**config.mk**
```make
export PLATFORM = ihp-sg13g2
export DESIGN_NAME = s2neuron_accum
export DESIGN_NICKNAME = d
export VERILOG_FILES = /design/src/rtl/s2neuron_pkg.sv /design/src/rtl/s2neuron_accum_lane.sv /design/src/rtl/s2neuron_accum.sv
export SDC_FILE = /design/constraint.sdc
export NUM_CORES = 2
export LEC_CHECK = 0
export BUFFER_PORTS_ARGS = -buffer_cell sg13g2_buf_4
export CAP_MARGIN = 20
export CORE_MARGIN = 22
export CORE_UTILIZATION = 55
export CTS_CLUSTER_SIZE = 7
export DETAILED_ROUTE_END_ITERATION = 7
export GPL_TIMING_DRIVEN = 0
export HOLD_SLACK_MARGIN = 0.08
export PLACE_DENSITY = 0.77
export SYNTH_ARGS = -nofsm -noshare
export SYNTH_HDL_FRONTEND = slang
export SYNTH_SLANG_ARGS = --single-unit
```
**constraint.sdc**
```tcl
create_clock -name clk -period 10 [get_ports clk]
set_input_delay 0.5 -clock clk [delete_from_list [all_inputs] [get_ports clk]]
set_output_delay 0.5 -clock clk [all_outputs]
set_load 0.01 [all_outputs]
```
**src/rtl/s2neuron_pkg.sv**
```systemverilog
`default_nettype none
// ---------------------------------------------------------------------------
// s2neuron_pkg : Q12.20 constants, FSM encoding and saturation helper.
// Revision 1.0
// ---------------------------------------------------------------------------
package s2neuron_pkg;

  localparam int DATA_W = 32;
  localparam int INT_W  = 12;
  localparam int FRAC_W = 20;
  localparam int GUARD  = 4;
  localparam int WIDE_W = 64;

  localparam logic [DATA_W-1:0] Q_ONE = DATA_W'(1) << FRAC_W;

  typedef enum logic [1:0] {
    IDLE  = 2'd0,
    ACCUM = 2'd1,
    DONE  = 2'd2,
    HOLD  = 2'd3
  } state_t;

  typedef struct packed {
    logic [DATA_W-1:0] value;
    logic              flag;
  } sat_t;

  // Fits in DATA_W only when every bit from the DATA_W sign bit upward agrees.
  function automatic sat_t saturate(input logic [WIDE_W-1:0] val);
    sat_t                   res;
    logic [WIDE_W-DATA_W:0] top;
    top      = val[WIDE_W-1:DATA_W-1];
    res.flag = !((&top) || !(|top));
    if (!res.flag) begin
      res.value = val[DATA_W-1:0];
    end else if (val[WIDE_W-1]) begin
      res.value = {1'b1, {(DATA_W-1){1'b0}}};
    end else begin
      res.value = {1'b0, {(DATA_W-1){1'b1}}};
    end
    return res;
  endfunction

endpackage
`default_nettype wire

```
**src/rtl/s2neuron_accum_lane.sv**
```systemverilog
`default_nettype none
// ---------------------------------------------------------------------------
// s2neuron_accum_lane : one lane of guarded accumulation, saturation and ReLU.
// Revision 1.0
// ---------------------------------------------------------------------------
module s2neuron_accum_lane #(
  parameter int DATA_W = 32,
  parameter int GUARD  = 4
) (
  input  logic              clk,
  input  logic              rst,
  input  logic              i_load,
  input  logic              i_add,
  input  logic              i_done,
  input  logic              i_relu,
  input  logic [DATA_W-1:0] i_y,
  output logic [DATA_W-1:0] o_y,
  output logic              o_sat
);
  import s2neuron_pkg::*;

  localparam int ACC_W = DATA_W + GUARD;

  logic [ACC_W-1:0]  r_acc;
  logic [DATA_W-1:0] r_y;
  logic              r_sat;
  logic [ACC_W-1:0]  w_ext;
  logic [WIDE_W-1:0] w_wide;
  sat_t              w_sat;
  logic [DATA_W-1:0] w_relu;

  assign w_ext  = {{GUARD{i_y[DATA_W-1]}}, i_y};
  assign w_wide = {{(WIDE_W-ACC_W){r_acc[ACC_W-1]}}, r_acc};
  assign w_sat  = saturate(w_wide);
  assign w_relu = (i_relu && w_sat.value[DATA_W-1]) ? '0 : w_sat.value;

  always_ff @(posedge clk or posedge rst) begin
    if (rst) begin
      r_acc <= '0;
      r_y   <= '0;
      r_sat <= 1'b0;
    end else begin
      if (i_load) begin
        r_acc <= w_ext;
        r_sat <= 1'b0;
      end else if (i_add) begin
        r_acc <= r_acc + w_ext;
      end
      if (i_done) begin
        r_y   <= w_relu;
        r_sat <= w_sat.flag;
      end
    end
  end

  assign o_y   = r_y;
  assign o_sat = r_sat;

endmodule
`default_nettype wire

```
**src/rtl/s2neuron_accum.sv**
```systemverilog
`default_nettype none
// ---------------------------------------------------------------------------
// s2neuron_accum : lane-wise Q12.20 sequence accumulator with saturation,
//                  optional ReLU and a valid/ready result handshake.
// Revision 1.0
// ---------------------------------------------------------------------------
module s2neuron_accum #(
  parameter int N_OUT  = 8,
  parameter int DATA_W = 32,
  parameter int INT_W  = 12,
  parameter int FRAC_W = 20,
  parameter int DEPTH  = 16,
  parameter int GUARD  = 4
) (
  input  logic                    clk,
  input  logic                    rst,
  input  logic                    in_valid,
  output logic                    in_ready,
  input  logic                    in_last,
  input  logic [N_OUT*DATA_W-1:0] y_in,
  input  logic                    relu_en,
  output logic                    out_valid,
  input  logic                    out_ready,
  output logic [N_OUT*DATA_W-1:0] y_out,
  output logic [N_OUT-1:0]        sat_flag,
  output logic                    len_err,
  output logic                    busy
);
  import s2neuron_pkg::*;

  localparam int CNT_W  = $clog2(DEPTH) + 1;
  localparam int LANE_W = INT_W + FRAC_W;

  state_t           r_state;
  state_t           w_next;
  logic [CNT_W-1:0] r_cnt;
  logic             r_in_ready;
  logic             r_len_err;
  logic             r_relu;

  logic w_beat;
  logic w_cnt_full;
  logic w_load;
  logic w_add;
  logic w_done;
  logic w_close;

  assign w_beat     = in_valid & r_in_ready;
  assign w_cnt_full = (r_cnt == CNT_W'(DEPTH - 1));
  assign w_close    = (w_load | w_add) & (w_next == DONE);

  always_comb begin
    w_next = r_state;
    w_load = 1'b0;
    w_add  = 1'b0;
    w_done = 1'b0;
    case (r_state)
      IDLE: begin
        if (w_beat) begin
          w_load = 1'b1;
          w_next = in_last ? DONE : ACCUM;
        end
      end
      ACCUM: begin
        if (w_beat) begin
          w_add = 1'b1;
          if (in_last || w_cnt_full) begin
            w_next = DONE;
          end
        end
      end
      DONE: begin
        w_done = 1'b1;
        w_next = HOLD;
      end
      HOLD: begin
        if (out_ready) begin
          w_next = IDLE;
        end
      end
      default: w_next = IDLE;
    endcase
  end

  // in_ready is registered from the next state so it stays low through reset.
  always_ff @(posedge clk or posedge rst) begin
    if (rst) begin
      r_state    <= IDLE;
      r_in_ready <= 1'b0;
      r_cnt      <= '0;
      r_len_err  <= 1'b0;
      r_relu     <= 1'b0;
    end else begin
      r_state    <= w_next;
      r_in_ready <= (w_next == IDLE) || (w_next == ACCUM);
      if (w_load) begin
        r_cnt     <= CNT_W'(1);
        r_len_err <= 1'b0;
      end else if (w_add) begin
        r_cnt <= r_cnt + CNT_W'(1);
        if (w_cnt_full && !in_last) begin
          r_len_err <= 1'b1;
        end
      end else if ((r_state == HOLD) && out_ready) begin
        r_cnt <= '0;
      end
      if (w_close) begin
        r_relu <= relu_en;
      end
    end
  end

  generate
    for (genvar gi = 0; gi < N_OUT; gi++) begin : g_lane
      s2neuron_accum_lane #(
        .DATA_W (LANE_W),
        .GUARD  (GUARD)
      ) u_lane (
        .clk    (clk),
        .rst    (rst),
        .i_load (w_load),
        .i_add  (w_add),
        .i_done (w_done),
        .i_relu (r_relu),
        .i_y    (y_in[gi*DATA_W +: DATA_W]),
        .o_y    (y_out[gi*DATA_W +: DATA_W]),
        .o_sat  (sat_flag[gi])
      );
    end
  endgenerate

  assign in_ready  = r_in_ready;
  assign out_valid = (r_state == HOLD);
  assign busy      = (r_state != IDLE);
  assign len_err   = r_len_err;

endmodule
`default_nettype wire

```
==> results.ini <==
[route]
drtAntennaViolNets = 0
wl_per_cell_um = 37.4
drc_errors = 0
drtIter0Drc = 4773
routed-via-count = 49744
firstDrtPassIters = 5
vias_per_cell = 7.02
drt_wl_total_um = 265000

[global_routing]
antenna_found_initial = 2
grt_remaining_overflow = 0
grt_pass1_vias = 44409
groute.usage.overall = 0.186
grt_pass1_wl_um = 369000
grt_max_degree = 17

[layout]
final_common_cell = buf_1
n_antenna_cell = 0
final_cell_mix = buf_1, o21ai_1, nand2_1
instances_no_fill = 7086
nets = 7334
area_delta_synth_final_pct = 16.2
drive_gt1_frac = 0.0813

[worst_setup_path]
cp-start-kind = register
cp-end-kind = register
rrSetupSlack_ns = 6.15
crit_slowest_cell = a221oi_1
cpPeakStageDelay_ns = 0.21
worst-setup-path-type = reg2reg
path_max_fanout = 8
crit_required_ns = 10.22
worst_ep_arrival_time_ns = 4.07

[sta]
finalCriticalPeriod_ns = 3.85
drv_slew = 0
fmax_ghz = 0.260
fin_skew_ns = 0.00976
whs_ns = 0.283
fin_setup_tns_ns = 0
grt_setup_unrepaired = no
hold_violations = 0
min_period_over_period = 0.385
worst_slack_ns = 6.15
worst_pin_slew_ns = 0.685
drv_fanout = 1
slew_headroom = 0.727
setup_viol = 0

[place]
routabilityCongestion = 0.552
dp.cells = 6972
post-place-ws_ns = 5.91
hpwl_um = 210000
portBuffers = 312

[worst_hold_path]
hold_path.class = reg2reg

[floorplanning]
die-area_mm2 = 0.178
core-area_mm2 = 0.141
taps = 0
die_w_um = 422
io_pins = 530
row_count = 99
initial_core_util = 0.556
die_h_um = 422

[synthesis]
synth-seq-area-share = 0.350
ys_seq_elements = 562
synth_nets = 6505
ys.flop_type = dfrbpq_1
yosysWarnings = 1
postSynthCellCount = 6243
yosys.cell_types.count = 37
syn_area_per_cell_um2 = 12.6
syn-cell-area_mm2 = 0.0786

[run]
max-cap-violations = 0

[clock_network]
clock-sinks = 562
cts_root_buffer = buf_16
cts_hold_buf = 0
clockBufferDepth = 3
htreeDepth = 4
postCtsSetupBuffers = 0
cts_tree = built
numCtsBuffers = 98
path_clk_slew_ns = 0.03
ctsResizeCount = 0
clock_latency_ns = 0.35

[pwr]
power_density_mw_per_mm2 = 163
irDropWorstVdd_v = 0.00435
leakage_uw = 3.69

[run_status]
violations = max-fanout violations
status = finished, violations left

## report_power, final
part	total [uW]	switching, uW	internal (uW)
Clock	2470	811	1650
Combinational	7590	4780	2810
Sequential	4850	281	4570
Total	14900	5870	9040
## routing by layer
layer   vias to the layer above  GRT usage  wire [um]
Metal4                      242     0.0354      32000
Metal1                    23128          -          -
Metal3                     3427      0.306     120000
Metal2                    22947      0.409     109000
Metal5                        -    0.00470       3870
## sequential cells by signal, summed over array words and instances, names as in the netlist
name                 flops
g_lane.u_lane.r_acc    288
g_lane.u_lane.o_y      256
g_lane.u_lane.o_sat      8
r_cnt                    5
r_state                  2
in_ready                 1
len_err                  1
r_relu                   1
## layout make-up
type / count / area [um^2]
fillers: 7486 / 50000
inverters: 290 / 1580
flip-flops and latches: 562 / 27500
clock buffers: 114 / 5170
repair buffers: 729 / 7560
multi-input cells: 4445 / 42100
plain buffers: 946 / 7350
## worst max-delay path, delay by kind of cell, from the launching register on
| family | cells | cell delay (ns) |
|---|---|---|
| AND/OR/NAND/NOR | 10 | 1.21 |
| buffers and inverters | 11 | 1.16 |
| AO/OA/AOI/OAI | 7 | 0.96 |
| multiplexers | 1 | 0.19 |
| flip-flops | 1 | 0.18 |
## through the flow
step / total power [uW] / util / cell area, um^2
finish: 14900 / 0.646 / 91300
detailed placement: 12200 / 0.610 / 86200
global placement: 11700 / 0.588 / 83100
global route: 15600 / 0.646 / 91300
floorplan: 9420 / - / 78600
CTS: 14700 / 0.646 / 91300
## cells by family after synthesis
kind of cell,share of synthesized area
buf+inv,0.114
flops,0.350
xor+xnor,0.00831
compound gates,0.229
simple gates,0.253
mux,0.0457
## final timing paths
check                                               start                         end  cells after the start
worst min register to register   g_lane[4].u_lane.o_y[23]    g_lane[4].u_lane.o_y[23]                      2
worst max-delay path            g_lane[0].u_lane.r_acc[0]  g_lane[0].u_lane.r_acc[33]                     29
max in group asynchronous                             rst     g_lane[5].u_lane.o_y[2]                      9
worst max register to register  g_lane[0].u_lane.r_acc[0]  g_lane[0].u_lane.r_acc[33]                     29
worst min-delay path             g_lane[4].u_lane.o_y[23]    g_lane[4].u_lane.o_y[23]                      2
min in group asynchronous                             rst  g_lane[3].u_lane.r_acc[26]                      4
## cell usage after synthesis (107+ instances only)
cell type  number  area [um^2]
a21o_1        125         1590
a21oi_1       491         4450
a22oi_1       166         1800
and2_1        107          971
buf_1         827         6000
dfrbpq_1      562        27500
inv_1         290         1580
mux2_1        198         3590
nand2_1       674         4890
nand2b_1      115         1040
nand3_1       296         2690
nor2_1        621         4510
nor3_1        182         1650
o21ai_1       937         8500
No activity file was read; power rests on OpenSTA's default activity.
